### config.mk
export PLATFORM = asap7
export DESIGN_NAME = counter_ctrl_seq
export DESIGN_NICKNAME = d
export VERILOG_FILES = /design/src/rtl/counter_ctrl_pkg.sv /design/src/rtl/counter_ctrl_fifo.sv /design/src/rtl/counter_ctrl_seq.sv
export SDC_FILE = /design/constraint.sdc
export NUM_CORES = 1
export LEC_CHECK = 0
export ABC_AREA = 1
export BUFFER_PORTS_ARGS = -buffer_cell BUFx2_ASAP7_75t_R
export CORE_MARGIN = 1
export CORE_UTILIZATION = 44
export CORNER = TC
export DETAILED_ROUTE_END_ITERATION = 10
export GPL_ROUTABILITY_DRIVEN = 0
export PLACE_DENSITY_LB_ADDON = 0.3
export SLEW_MARGIN = 10
export SYNTH_ARGS = -nofsm -noshare
export SYNTH_HDL_FRONTEND = slang
export SYNTH_HIERARCHICAL = 1
export SYNTH_MINIMUM_KEEP_SIZE = 0
export SYNTH_SLANG_ARGS = --single-unit
### constraint.sdc
# times in ps, capacitances in fF
create_clock -name clk -period 660 [get_ports clk]
set_input_delay 132 -clock clk [delete_from_list [all_inputs] [get_ports clk]]
set_output_delay 132 -clock clk [all_outputs]
set_load 3 [all_outputs]
### src/rtl/counter_ctrl_pkg.sv
// counter_ctrl_pkg: shared op encodings, command and FSM state types for the counter sequencer.
package counter_ctrl_pkg;
  localparam logic [1:0] OP_LOAD = 2'b00;
  localparam logic [1:0] OP_UP   = 2'b01;
  localparam logic [1:0] OP_DOWN = 2'b10;
  localparam logic [1:0] OP_SEEK = 2'b11;
  typedef enum logic [1:0] {
    CMD_LOAD = OP_LOAD,
    CMD_UP   = OP_UP,
    CMD_DOWN = OP_DOWN,
    CMD_SEEK = OP_SEEK
  } cmd_op_t;
  typedef enum logic [1:0] {S_IDLE, S_LOAD, S_STEP, S_DONE} state_t;
endpackage

### src/rtl/counter_ctrl_fifo.sv
// counter_ctrl_fifo: synchronous command FIFO; pushes while full and pops while empty are ignored.
module counter_ctrl_fifo #(
  parameter int WIDTH = 6,
  parameter int DEPTH = 4
) (
  input  logic             clk,
  input  logic             rst_n,
  input  logic             push,
  input  logic             pop,
  input  logic [WIDTH-1:0] din,
  output logic [WIDTH-1:0] dout,
  output logic             full,
  output logic             empty
);
  localparam int AW = $clog2(DEPTH);
  logic [WIDTH-1:0] mem [DEPTH];
  logic [AW:0] wr_ptr, rd_ptr;
  logic do_push, do_pop;
  assign do_push = push && !full;
  assign do_pop = pop && !empty;
  assign empty = wr_ptr == rd_ptr;
  assign full = (wr_ptr[AW] != rd_ptr[AW]) && (wr_ptr[AW-1:0] == rd_ptr[AW-1:0]);
  assign dout = mem[rd_ptr[AW-1:0]];
  // storage write; contents need no reset since the pointers define validity
  always_ff @(posedge clk)
    if (do_push) mem[wr_ptr[AW-1:0]] <= din;
  // pointers with an extra wrap bit to tell full from empty
  always_ff @(posedge clk or negedge rst_n)
    if (!rst_n) begin
      wr_ptr <= '0;
      rd_ptr <= '0;
    end else begin
      if (do_push) wr_ptr <= wr_ptr + (AW+1)'(1);
      if (do_pop) rd_ptr <= rd_ptr + (AW+1)'(1);
    end
endmodule

### src/rtl/counter_ctrl_seq.sv
// counter_ctrl_seq: buffers LOAD/UP/DOWN/SEEK commands and replays them as counter load/enable cycles.
// Readback checking in DONE is built only when COUNTER_CTRL_CHECK_EN is defined.
module counter_ctrl_seq #(
  parameter int WIDTH = 4,
  parameter int DEPTH = 4
) (
  input  logic             clk,
  input  logic             rst_n,
  input  logic             cmd_valid,
  output logic             cmd_ready,
  input  logic [1:0]       cmd_op,
  input  logic [WIDTH-1:0] cmd_arg,
  output logic             load_n,
  output logic             ce,
  output logic             up_down,
  output logic [WIDTH-1:0] data_load,
  input  logic [WIDTH-1:0] count_out,
  input  logic             zero,
  input  logic             max_count,
  output logic             busy,
  output logic             done,
  output logic             err
);
  import counter_ctrl_pkg::*;
  localparam logic [WIDTH-1:0] ONE = WIDTH'(1);
  state_t state, state_nxt;
  logic [WIDTH+1:0] head;
  cmd_op_t head_op;
  logic [WIDTH-1:0] head_arg, shadow, remaining, seek_dist, step_cnt;
  logic full, empty, pop, seek_up, step_up;
  assign head_op = cmd_op_t'(head[WIDTH+1:WIDTH]);
  assign head_arg = head[WIDTH-1:0];
  assign cmd_ready = !full;
  assign busy = state != S_IDLE || !empty;
  counter_ctrl_fifo #(.WIDTH(WIDTH + 2), .DEPTH(DEPTH)) u_fifo (
    .clk   (clk),
    .rst_n (rst_n),
    .push  (cmd_valid),
    .pop   (pop),
    .din   ({cmd_op, cmd_arg}),
    .dout  (head),
    .full  (full),
    .empty (empty)
  );
  // state register
  always_ff @(posedge clk or negedge rst_n)
    if (!rst_n) state <= S_IDLE;
    else state <= state_nxt;
  // decode the FIFO head and choose the next state; SEEK takes the direct path, never wrapping
  always_comb begin
    state_nxt = state;
    pop = 1'b0;
    seek_up = head_arg > shadow;
    seek_dist = seek_up ? head_arg - shadow : shadow - head_arg;
    step_cnt = head_op == CMD_SEEK ? seek_dist : head_arg;
    step_up = head_op == CMD_SEEK ? seek_up : head_op == CMD_UP;
    case (state)
      S_IDLE: if (!empty) begin
        pop = 1'b1;
        state_nxt = head_op == CMD_LOAD ? S_LOAD : step_cnt != '0 ? S_STEP : S_DONE;
      end
      S_LOAD: state_nxt = S_DONE;
      S_STEP: state_nxt = remaining == ONE ? S_DONE : S_STEP;
      default: state_nxt = S_IDLE;
    endcase
  end
  // registered counter controls, step bookkeeping and the shadow copy of the counter value
  always_ff @(posedge clk or negedge rst_n)
    if (!rst_n) begin
      load_n <= 1'b1;
      ce <= 1'b0;
      up_down <= 1'b1;
      data_load <= '0;
      done <= 1'b0;
      shadow <= '0;
      remaining <= '0;
    end else begin
      load_n <= state_nxt != S_LOAD;
      ce <= state_nxt == S_STEP;
      done <= state_nxt == S_DONE;
      if (pop) remaining <= step_cnt;
      if (pop && state_nxt == S_STEP) up_down <= step_up;
      if (pop && state_nxt == S_LOAD) data_load <= head_arg;
      if (state == S_LOAD) shadow <= data_load;
      else if (state == S_STEP) begin
        shadow <= up_down ? shadow + ONE : shadow - ONE;
        remaining <= remaining - ONE;
      end
    end
`ifdef COUNTER_CTRL_CHECK_EN
  logic mismatch;
  assign mismatch = count_out != shadow || zero != (count_out == '0) || max_count != (count_out == '1);
  // sticky readback error, evaluated when a command completes
  always_ff @(posedge clk or negedge rst_n)
    if (!rst_n) err <= 1'b0;
    else if (state == S_DONE && mismatch) err <= 1'b1;
`else
  logic unused_readback;
  assign unused_readback = ^{count_out, zero, max_count};
  assign err = 1'b0;
`endif
endmodule

After elaboration in Yosys (flattened, before gate mapping)
Memories as Yosys holds them, arrays and structs flattened.
Index checks and enable logic that the tools add are counted.
{"block": "totals", "n_memories": 1, "ramBits": 24, "regBits": 24, "inputBits": 15}
{"memory": "u_fifo.mem", "depth": 4, "word_bits": 6, "rd": 1, "rd_ports_with_merged_regs": 0, "wr": 1, "line": "counter_ctrl_fifo.sv:16", "text": "logic [WIDTH-1:0] mem [DEPTH];"}
{"block": "classes", "n_reduce_logical": 13, "n_eq_ne": 12, "muxes": 18, "addsub": 7, "order_cmp": 1}
{"op": "4-bit two-way mux", "n": 8}
{"op": "2-bit equality test (second input constant)", "n": 4}
{"op": "4-bit by 1-bit subtractor with 4-bit output (second input constant)", "n": 2}
{"op": "4-bit subtractor", "n": 2}
{"op": "1-bit two-way mux", "n": 7}
{"op": "3-bit by 1-bit adder with 3-bit output (second input constant)", "n": 2}
{"op": "2-bit by 1-bit equality test with 1-bit output (second input constant)", "n": 3}
{"op": "2-bit one-hot mux with 3 select lines", "n": 1}
{"op": "1-bit logical AND", "n": 5}
{"op": "4-bit by 1-bit adder with 4-bit output (second input constant)", "n": 1}
{"op": "4-bit by 1-bit equality test with 1-bit output (second input constant)", "n": 1}
{"op": "4-bit > comparator", "n": 1}
{"op": "2-bit logical NOT", "n": 2}
{"op": "2-bit two-way mux", "n": 2}
{"op": "2-bit nonzero test", "n": 2}
{"op": "4-bit nonzero test", "n": 1}
{"op": "3-bit equality test", "n": 1}
{"op": "2-bit equality test", "n": 1}
{"op": "1-bit logical NOT", "n": 2}
{"op": "2-bit by 1-bit != test with 1-bit output (second input constant)", "n": 1}
{"op": "1-bit logical OR", "n": 1}
{"op": "1-bit != test", "n": 1}

Longest topological paths before layout
Gate-level depths: netlist (run 1).
An unclocked memory read counts as a cell.
{"block": "depth", "depth_word": 11, "depth_mapped": 21, "mapped_depth_nobuf": 18}

By module
Netlist (run 1), hierarchy kept.
{"mod": "counter_ctrl_fifo", "seq_area_each_um2": 9.273, "cells_each": 210, "instances": 1, "area_each_um2": 29.175}
{"mod": "counter_ctrl_seq", "seq_area_each_um2": 6.823, "cells_each": 192, "instances": 1, "area_each_um2": 23.590}

Worst setup path before layout (run 1)
No wires, ideal clock.
{"block": "synth_path", "kind": "flip-flop to flip-flop", "start": "reg u_fifo.rd_ptr[0]", "end": "reg data_load[0]", "stages_incl_launch_ff": 21, "required_time_ps": 633.1, "setup_time_ps": 26.9, "period_less_slack_ps": 498.2, "slack_ps": 161.8, "t_arrival_ps": 471.2, "cell_sequence": "DFFASRHQNx1 BUFx6f INVx1 NOR2x1 AO22x1 AO21x1 INVx1 FAx1 INVx1 AOI21x1 OAI21x1 NOR2x2 AOI21x1 AOI21x1 NAND2x2 INVx2 AOI21x1 OAI21x1 BUFx6f AND2x4 OAI21x1"}
{"block": "synth_between", "elab_chain_len": 11, "elab_cells_between_ends": 18, "classes_between": "add/sub (2); order compare (1); eq/ne (3); mux (8); reduce/logical (3); memory (1)"}
{"element": "from (decl)", "line": "counter_ctrl_fifo.sv:17", "text": "logic [AW:0] wr_ptr, rd_ptr;"}
{"element": "from (signal assigned)", "line": "counter_ctrl_fifo.sv:34", "text": "if (do_pop) rd_ptr <= rd_ptr + (AW+1)'(1);"}
{"element": "memory read 4 x 6 bit *"}
{"element": "net head[1]", "line": "counter_ctrl_seq.sv:27", "text": "logic [WIDTH+1:0] head;"}
{"element": "4-bit subtractor / 4-bit > comparator (equally long branches)", "line": "counter_ctrl_seq.sv:54, counter_ctrl_seq.sv:53"}
{"element": "4-bit two-way mux", "line": "counter_ctrl_seq.sv:54", "text": "seek_dist = seek_up ? head_arg - shadow : shadow - head_arg;"}
{"element": "4-bit two-way mux *", "line": "counter_ctrl_seq.sv:55", "text": "step_cnt = head_op == CMD_SEEK ? seek_dist : head_arg;"}
{"element": "4-bit nonzero test *", "line": "counter_ctrl_seq.sv:60", "text": "state_nxt = head_op == CMD_LOAD ? S_LOAD : step_cnt != '0 ? S_STEP : S_DONE;"}
{"element": "1-bit two-way mux *", "line": "counter_ctrl_seq.sv:60"}
{"element": "2-bit two-way mux *", "line": "counter_ctrl_seq.sv:60"}
{"element": "2-bit two-way mux *", "line": "counter_ctrl_seq.sv:58", "text": "S_IDLE: if (!empty) begin"}
{"element": "2-bit one-hot mux with 3 select lines *", "line": "counter_ctrl_seq.sv:57", "text": "case (state)"}
{"element": "net state_nxt[0]", "line": "counter_ctrl_seq.sv:26", "text": "state_t state, state_nxt;"}
{"element": "2-bit by 1-bit equality test with 1-bit output *", "line": "counter_ctrl_seq.sv:83", "text": "if (pop && state_nxt == S_LOAD) data_load <= head_arg;"}
{"element": "1-bit logical AND *", "line": "counter_ctrl_seq.sv:83"}
{"element": "to (signal assigned)", "line": "counter_ctrl_seq.sv:83"}
{"element": "to (decl)", "line": "counter_ctrl_seq.sv:16", "text": "output logic [WIDTH-1:0] data_load,"}
The timed path passes the listed nets; every way through them passes the cells marked *.
A chain may end at the register's enable or synchronous reset.

Worst setup path after layout (run 1)
{"block": "layout_path", "start": "reg u_fifo.rd_ptr[1]", "end": "reg data_load[3]"}
{"block": "layout_between", "elab_chain_len": 11, "elab_cells_between_ends": 18, "classes_between": "add/sub (2); order compare (1); eq/ne (3); mux (8); reduce/logical (3); memory (1)"}
{"element": "memory read 4 x 6 bit *"}
{"element": "net head[1]", "line": "counter_ctrl_seq.sv:27"}
{"element": "4-bit subtractor / 4-bit > comparator (equally long branches)", "line": "counter_ctrl_seq.sv:54, counter_ctrl_seq.sv:53"}
{"element": "4-bit two-way mux", "line": "counter_ctrl_seq.sv:54"}
{"element": "4-bit two-way mux *", "line": "counter_ctrl_seq.sv:55"}
{"element": "4-bit nonzero test *", "line": "counter_ctrl_seq.sv:60"}
{"element": "1-bit two-way mux *", "line": "counter_ctrl_seq.sv:60"}
{"element": "2-bit two-way mux *", "line": "counter_ctrl_seq.sv:60"}
{"element": "2-bit two-way mux *", "line": "counter_ctrl_seq.sv:58"}
{"element": "2-bit one-hot mux with 3 select lines *", "line": "counter_ctrl_seq.sv:57"}
{"element": "2-bit by 1-bit equality test with 1-bit output *", "line": "counter_ctrl_seq.sv:83"}
{"element": "1-bit logical AND *", "line": "counter_ctrl_seq.sv:83"}
Marked as above.

==> results of run 1 <==
synthesized netlist by cell type, types with 8 or more instances:
cell         count  area, µm²
AO22x1           8       1.05
NAND3x1         29       4.65
INVx2            8      0.467
BUFx6f          12       1.75
OAI21x1         37       4.32
AO21x1          19       1.66
INVx1           69       3.02
DFFHQNx1        24       7.00
NOR2x1          32       2.80
NAND2x1         26       2.27
NAND2x2         26       3.79
AOI21x1         11       1.28
XOR2x2          13       2.08
DFFASRHQNx1     24       9.10
BUFx2           10      0.729
kinds of logic after synthesis:
group                      after synthesis  synth area share (%)
AOI/OAI and AO/OA                       85                  18.0
DFF                                     48                  30.5
buffers and inverters                  101                  12.3
xor gates and xnor gates                22                  6.80
other                                    3                 0.249
and+or+nand+nor                        140                  31.0
adders and majority gates                3                  1.16
metal layers:
layer	up-vias	wire, µm	GRT usage, %
M1	1265	-	-
M2	1678	312	13.6
M3	87	431	13.5
M4	19	41	1.68
M5	0	21	1.85
M6	0	0	0
M7	-	0	0
through the flow:
stage	cell area, µm²	setup slack [ps]	hold WS (ps)	instances
3_5_place_dp	54.5	88.2	57.0	500
2_1_floorplan	53.7	162	54.8	424
4_1_cts	55.4	89.4	56.0	508
3_3_place_gp	54.5	89.8	56.6	500
6_report	55.4	90.9	55.7	508
5_1_grt	55.4	65.9	57.8	508
placed cells by master (no fill, tap or decap), types with 11 or more instances in the layout:
master,netlist,routed
AO21x1,19,19
AOI21x1,11,11
BUFx2,10,20
DFFASRHQNx1,24,24
DFFHQNx1,24,24
INVx1,69,69
NAND2x1,26,26
NAND2x2,26,26
NAND3x1,29,29
NOR2x1,32,32
OAI21x1,37,37
TIEHIx1,2,24
XOR2x2,13,13
worst min path at each step:
stage,to,slack (ps),from,cells past startpoint
floorplan,data_load[0],55,data_load[0],1
global placement,data_load[2],57,data_load[2],1
detailed placement,data_load[2],57,data_load[2],1
CTS,data_load[2],56,data_load[2],1
global route,data_load[2],58,data_load[2],1
finish,data_load[2],56,data_load[2],1
flip-flops by register name, summed over array words and instances, names as in the netlist:
name,cells
ce,1
u_fifo/mem,24
done,1
remaining,4
load_n,1
data_load,4
u_fifo/wr_ptr,3
state,2
u_fifo/rd_ptr,3
up_down,1
shadow,4
worst register-to-register path: stages, from the launching register on:
cell and delay (ps):
DFFASRHQNx1 101, NOR2x1 50, AO22x1 38, AO21x1 39, INVx1 38, FAx1 24, INVx1 29, AOI21x1 16
OAI21x1 22, NOR2x2 22, AOI21x1 17, AOI21x1 19, NAND2x2 20, INVx2 12, AOI21x1 13, OAI21x1 37
AND2x4 41, OAI21x1 15
layout make-up:
class | count | area (µm²)
Multi-Input combinational cell | 250 | 30.0
Clock buffer | 8 | 0.860
Tie cell | 25 | 1.09
Sequential cell | 48 | 16.1
Tap cell | 80 | 2.33
Timing Repair Buffer | 20 | 1.49
Inverter | 77 | 3.48
Fill cell | 645 | 62.4
==> impl_metrics.yaml, run 1 <==
run_status:
  status: "complete, no violations"
clock_tree:
  ctsHoldBuffers: 0
  cts_resized: 0
  cts_setup_buffers: 0
  clockBufferDepth: 2
  path_clk_slew_ps: 27
  htree_num_levels: 2
  clock_sinks: 48
  cts_tree: "built"
  numCtsBuffers: 5
  clk_latency_ps: 58
  cts_root_buf: "BUFx4"
layout:
  drive_gt1_share_pct: 22.9
  final_util_pct: 47.0
  final_nets: 445
  syn_to_final_growth_pct: 5.00
  diodes: 0
critical_path:
  cp-endpoint: "data_load[3]"
  cp.depth: 17
  slowest_stage: "DFFASRHQNx1"
  crit_top_cell: "AOI21x1"
  startpoint: "u_fifo/rd_ptr[1]"
  critical-path-top-delay-family: "compound AO/OA/AOI/OAI gates"
  crit_type: "reg -> reg"
  path_cells: "NOR2x1, AO22x1, AO21x1, INVx1, FAx1, INVx1, AOI21x1, OAI21x1, NOR2x2, AOI21x1, AOI21x1, NAND2x2, INVx2, AOI21x1, OAI21x1, AND2x4, OAI21x1"
  end_kind: "register"
  r2r_slack_ps: 91
  required_ps: 700
  r2r_end: "data_load[3]"
  cpPeakStageDelay_ps: 101
  cp.arrival_ps: 609
  rr_worst_depth: 17
  cp-start-kind: "register"
  r2r_start: "u_fifo/rd_ptr[1]"
  crit_buf_inv: 3
  path_max_fanout: 11
placed_design:
  dp_hpwl_um: 656
  port_buffers: 18
grt:
  grt_pass1_vias: 2989
  grt_max_degree: 26
  grt_pass1_wl_um: 1350
  grt-ovfl-total: 0
  gr-usage-all-layers_pct: 6.30
flow_run:
  cap_violations: 0
timing:
  period_share_pct: 86.2
  tightest_slew_ps: 268
  drv_slew: 0
  max_freq_ghz: 1.76
  rsz0062_at_grt: "false"
  relSlewSlack_pct: 16.4
  min_period_ps: 569
  skew_ps: 3.78
  hold_viol: 0
  final.setup.tns_ps: 0
  setup_viol: 0
route:
  wl_per_cell_um: 1.59
  via_per_inst: 6.00
  drc: 0
  vias: 3049
  drtIter0Drc: 41
  ant_nets: 0
  wl_um: 806
  dr.pass1.iters: 2
floorplan:
  die_area_um2: 168
  num_rows: 40
  io_pins: 26
  die_h_um: 13.0
  initial_core_util_pct: 44.8
  die_w_um: 13.0
  core_um2: 118
synthesis:
  synthCells: 402
  synth-async-reset-ratio_pct: 50.0
  syn_area_um2: 52.8
  syn_area_per_cell_um2: 0.131
  ys_seq_elements: 48
  yosys_warnings: 33
  synth_ff_type: "DFFHQNx1"
  synth.distinct_cells: 33
  ys_seq_area_share_pct: 30.5
worst_hold_path:
  min_path_type: "reg -> reg"
Power of run 1 is not shown: default switching activity piles up to over one toggle a cycle in this logic, so the estimate is an artifact.
==> inputs of run 2 (changes only) <==
--- a/config.mk
+++ b/config.mk
@@ -13,6 +13,7 @@
 export DETAILED_ROUTE_END_ITERATION = 10
 export GPL_ROUTABILITY_DRIVEN = 0
 export PLACE_DENSITY_LB_ADDON = 0.3
+export REMOVE_ABC_BUFFERS = 1
 export SLEW_MARGIN = 10
 export SYNTH_ARGS = -nofsm -noshare
 export SYNTH_HDL_FRONTEND = slang
==> run 2 against run 1 <==
Net effect:
- critical path depth is the same
- via count down 0.66%
- routed wire length is 2.9% lower
- critical endpoint is now data_load[1]
- count of clock-buffer cells in the layout fell by 1
- setup slack better by 3.4 ps
- final cell count unchanged
- global-route usage is essentially flat
- worst hold slack worse by 0.058 ps
- non-clock buffer count unchanged
- flip-flop and latch count is the same
- register-to-register slack gained 3 ps
- utilization is 0.26 points higher
==> impl_metrics.yaml, run 2 (synthesized netlist as in run 1, its figures left out) <==
run_status:
  status: "complete, no violations"
grt:
  grt-ovfl-total: 0
  grt_pass1_wl_um: 1360
  grt_pass1_vias: 2956
  top_usage_layer: "M3"
  grt_util_m3_pct: 14.0
  globalRoutem4Util_pct: 1.60
  gr-usage-all-layers_pct: 6.26
  grt_max_degree: 26
  grt_util_m2_pct: 13.2
route:
  via_per_inst: 5.96
  wl_per_cell_um: 1.54
  vias: 3029
  dr.pass1.iters: 3
  drtIter0Drc: 93
  wl_um: 783
  drc: 0
  ant_nets: 0
worst_hold_path:
  min_path_type: "reg -> reg"
critical_path:
  end_kind: "register"
  crit_top_cell: "AOI21x1"
  slowest_stage: "DFFASRHQNx1"
  path_max_fanout: 11
  required_ps: 700
  cp.arrival_ps: 606
  critical-path-top-delay-family: "compound AO/OA/AOI/OAI gates"
  crit_buf_inv: 3
  crit_type: "reg -> reg"
  path_cells: "NOR2x1, AO22x1, AO21x1, INVx1, FAx1, INVx1, AOI21x1, OAI21x1, NOR2x2, AOI21x1, AOI21x1, NAND2x2, INVx2, AOI21x1, OAI21x1, AND2x4, OAI21x1"
  cpPeakStageDelay_ps: 101
  cp-start-kind: "register"
  r2r_slack_ps: 94
clock_tree:
  htree_num_levels: 2
  cts_resized: 0
  clk_latency_ps: 58
  cts_tree: "built"
  numCtsBuffers: 5
  ctsHoldBuffers: 0
  cts_setup_buffers: 0
  cts_root_buf: "BUFx4"
  clockBufferDepth: 2
  clock_sinks: 48
  path_clk_slew_ps: 27
floorplan:
  initial_core_util_pct: 44.8
  die_area_um2: 168
  die_h_um: 13.0
  num_rows: 40
  io_pins: 26
  die_w_um: 13.0
  core_um2: 118
timing:
  min_period_ps: 566
  setup_viol: 0
  period_share_pct: 85.7
  tightest_slew_ps: 265
  drv_slew: 0
  final.setup.tns_ps: 0
  rsz0062_at_grt: "false"
  relSlewSlack_pct: 17.1
  max_freq_ghz: 1.77
  timing.final.ws_setup_ps: 94.3
  hold_viol: 0
  skew_ps: 3.81
layout:
  final_common_cell: "INVx1"
  final_util_pct: 47.3
  syn_to_final_growth_pct: 5.58
  multiInputGateArea_um2: 30.0
  final_nets: 445
  final_cell_mix: "INVx1, OAI21x1, NOR2x1"
  fillers: 602
  drive_gt1_share_pct: 22.7
  regArea_um2: 16.1
  largest_reg_flops: 24
  diodes: 0
  stdcell_area_um2: 55.7
placed_design:
  dp_slack_ps: 89.1
  dpl_cell_area_um2: 54.5
  port_buffers: 18
  dp_hpwl_um: 650
flow_run:
  cap_violations: 0
## run 2: worst reg2reg max path, delay by kind of cell, from the launching register on
family	cells	stage delay (ps)
flops	1	101
fa+ha+maj	1	24
compound gates	9	212
buf+inv	3	79
simple gates	4	132
## run 2: final cells by class
type                       count  area share (%)
multi-input combinational    250            53.9
inverter                      77            6.25
clock inverter                 1          0.0785
timing repair buffer          20            2.67
tie                           25            1.96
tap                           80            4.19
clock buffer                   7            2.02
sequential                    48            28.9
## run 2: stage by stage
| step | hold WS (ps) | instances |
|---|---|---|
| after floorplan | 55.0 | 400 |
| after global placement | 56.6 | 500 |
| after detailed placement | 56.9 | 500 |
| after CTS | 55.9 | 508 |
| after global routing | 57.1 | 508 |
| final | 55.6 | 508 |
## run 2: layer usage
metal	part of all wire [%]	routed length [µm]	vias to the layer above
M2	38	300	1660
M1	-	-	1265
M6	0	0	0
M7	0	0	-
M4	5.0	39	17
M5	2.2	17	0
M3	54	426	87
## run 2: worst paths after layout
| path | cells after the start | startpoint | to |
|---|---|---|---|
| min reg2reg | 1 | data_load[1] | data_load[1] |
| max in group asynchronous | 1 | rst_n | load_n |
| min | 1 | data_load[1] | data_load[1] |
| max | 17 | u_fifo/rd_ptr[1] | data_load[1] |
| max reg2reg | 17 | u_fifo/rd_ptr[1] | data_load[1] |
| min in group asynchronous | 1 | rst_n | u_fifo/wr_ptr[2] |
Power of run 2 is left out for the same reason.
==> inputs of run 3 (changes only) <==
--- a/config.mk
+++ b/config.mk
@@ -8,7 +8,7 @@
 export ABC_AREA = 1
 export BUFFER_PORTS_ARGS = -buffer_cell BUFx2_ASAP7_75t_R
 export CORE_MARGIN = 1
-export CORE_UTILIZATION = 44
+export CORE_UTILIZATION = 45
 export CORNER = TC
 export DETAILED_ROUTE_END_ITERATION = 10
 export GPL_ROUTABILITY_DRIVEN = 0
==> constraint.sdc (replaced) <==
# times in ps, capacitances in fF
create_clock -name clk -period 540 [get_ports clk]
set_input_delay 108 -clock clk [delete_from_list [all_inputs] [get_ports clk]]
set_output_delay 108 -clock clk [all_outputs]
set_load 3 [all_outputs]
==> run 3 against run 2 <==
Net effect:
- setup slack worse by 61 ps
- count of clock-buffer cells in the layout unchanged
- worst hold slack better by 0.31 ps
- critical path type unchanged
==> impl_metrics.yaml, run 3 (synthesized netlist as in run 1, its figures left out) <==
run_status:
  status: "complete, no violations"
route:
  wl_per_cell_um: 1.62
  via_per_inst: 6.15
  ant_nets: 0
  dr.pass1.iters: 4
  wl_um: 833
  drtIter0Drc: 79
  vias: 3153
  drc: 0
timing:
  skew_ps: 4.33
  period_share_pct: 93.9
  tightest_slew_ps: 264
  final.setup.tns_ps: 0
  min_period_ps: 507
  max_freq_ghz: 1.97
  setup_viol: 0
  hold_viol: 0
  relSlewSlack_pct: 17.6
  rsz0062_at_grt: "false"
  drv_slew: 0
critical_path:
  rr_worst_depth: 19
  required_ps: 580
  cp-start-kind: "register"
  r2r_start: "u_fifo/rd_ptr[0]"
  crit_type: "reg -> reg"
  path_max_fanout: 8
  r2r_slack_ps: 33
  end_kind: "register"
  r2r_end: "data_load[3]"
  cp.arrival_ps: 546
floorplan:
  num_rows: 39
  die_area_um2: 165
  initial_core_util_pct: 46.4
  io_pins: 26
  die_w_um: 12.8
  core_um2: 114
  die_h_um: 12.8
clock_tree:
  htree_num_levels: 2
  numCtsBuffers: 5
  cts_tree: "built"
  clock_sinks: 48
  clk_latency_ps: 58
  cts_root_buf: "BUFx4"
  path_clk_slew_ps: 27
  clockBufferDepth: 2
  ctsHoldBuffers: 0
worst_hold_path:
  min_path_cells: 1
  min_path_type: "reg -> reg"
  hp-start: "data_load[2]"
  holdPathEnd: "data_load[2]"
layout:
  syn_to_final_growth_pct: 6.08
  final_common_cell: "INVx1"
  largest_reg_flops: 24
  diodes: 0
  final_nets: 452
  final_util_pct: 49.2
  drive_gt1_share_pct: 24.1
  final_cell_mix: "INVx1, OAI21x1, NOR2x1"
grt:
  grt_max_degree: 26
  grt_pass1_vias: 3044
  grt-ovfl-total: 0
  gr-usage-all-layers_pct: 6.57
  grt_pass1_wl_um: 1410
flow_run:
  cap_violations: 0
placed_design:
  dp_hpwl_um: 674
  port_buffers: 18
==> run 3: area by class of cell <==
| class | instances | area, µm² |
|---|---|---|
| clock buffer | 7 | 0.744 |
| clock inverter | 1 | 0.0729 |
| fill | 596 | 57.8 |
| inverter | 77 | 3.48 |
| multi-input combinational | 250 | 30.0 |
| sequential | 48 | 16.1 |
| tap | 78 | 2.27 |
| tie | 25 | 1.09 |
| timing repair buffer | 27 | 2.16 |
==> run 3: how the worst max path moves through the flow <==
stage                                 from            to  slack (ps)  depth (start not counted)
after floorplan           u_fifo/rd_ptr[0]  data_load[0]         -30                         18
after global placement    u_fifo/rd_ptr[0]  data_load[3]          31                         17
after detailed placement  u_fifo/rd_ptr[0]  data_load[3]          30                         17
after CTS                 u_fifo/rd_ptr[0]  data_load[3]          25                         19
after global routing      u_fifo/rd_ptr[0]  data_load[3]           9                         19
final                     u_fifo/rd_ptr[0]  data_load[3]          33                         19
==> run 3: worst max-delay path, cell delays in order, from the launching register on <==
cell	delay (ps)
DFFASRHQNx1	72
BUFx3	28
NOR2x1	29
AO22x1	37
AO21x1	23
INVx1	26
FAx1	30
INVx1	28
AOI21x1	20
OAI21x1	18
NOR2x2	20
AOI21x1	13
AOI21x1	25
NAND2x2	15
INVx2	12
AOI21x1	12
OAI21x1	20
BUFx3	34
NAND3x1	15
OAI21x1	10
==> run 3: what timing repair did <==
item / 4_1_cts / 5_1_grt
endpoints found under the setup margin: 0 / 2
setup buffers: 0 / 1
gates resized for setup: 0 / 0
==> run 3: metal layers <==
metal  vias to the layer above  share of wire, %  global-route usage, %  routed length [µm]
M1                        1280                 -                      -                   -
M2                        1765                39                   14.4                 327
M3                          90                54                   14.3                 448
M4                          18               5.2                   1.60                  43
M5                           0               1.6                   1.38                  13
M6                           0                 0                      0                   0
M7                           -                 0                      0                   0
==> run 3: stage by stage <==
step | hold WS (ps) | area, µm² | std cells | setup slack (ps)
after detailed placement | 57.0 | 55.1 | 504 | 30.1
after global routing | 57.2 | 56.0 | 513 | 8.60
after global placement | 56.2 | 55.1 | 504 | 30.9
after floorplan | 55.0 | 50.7 | 400 | -30.1
after CTS | 56.0 | 55.9 | 512 | 25.4
final | 56.0 | 56.0 | 513 | 33.1
Power of run 3 is left out for the same reason.
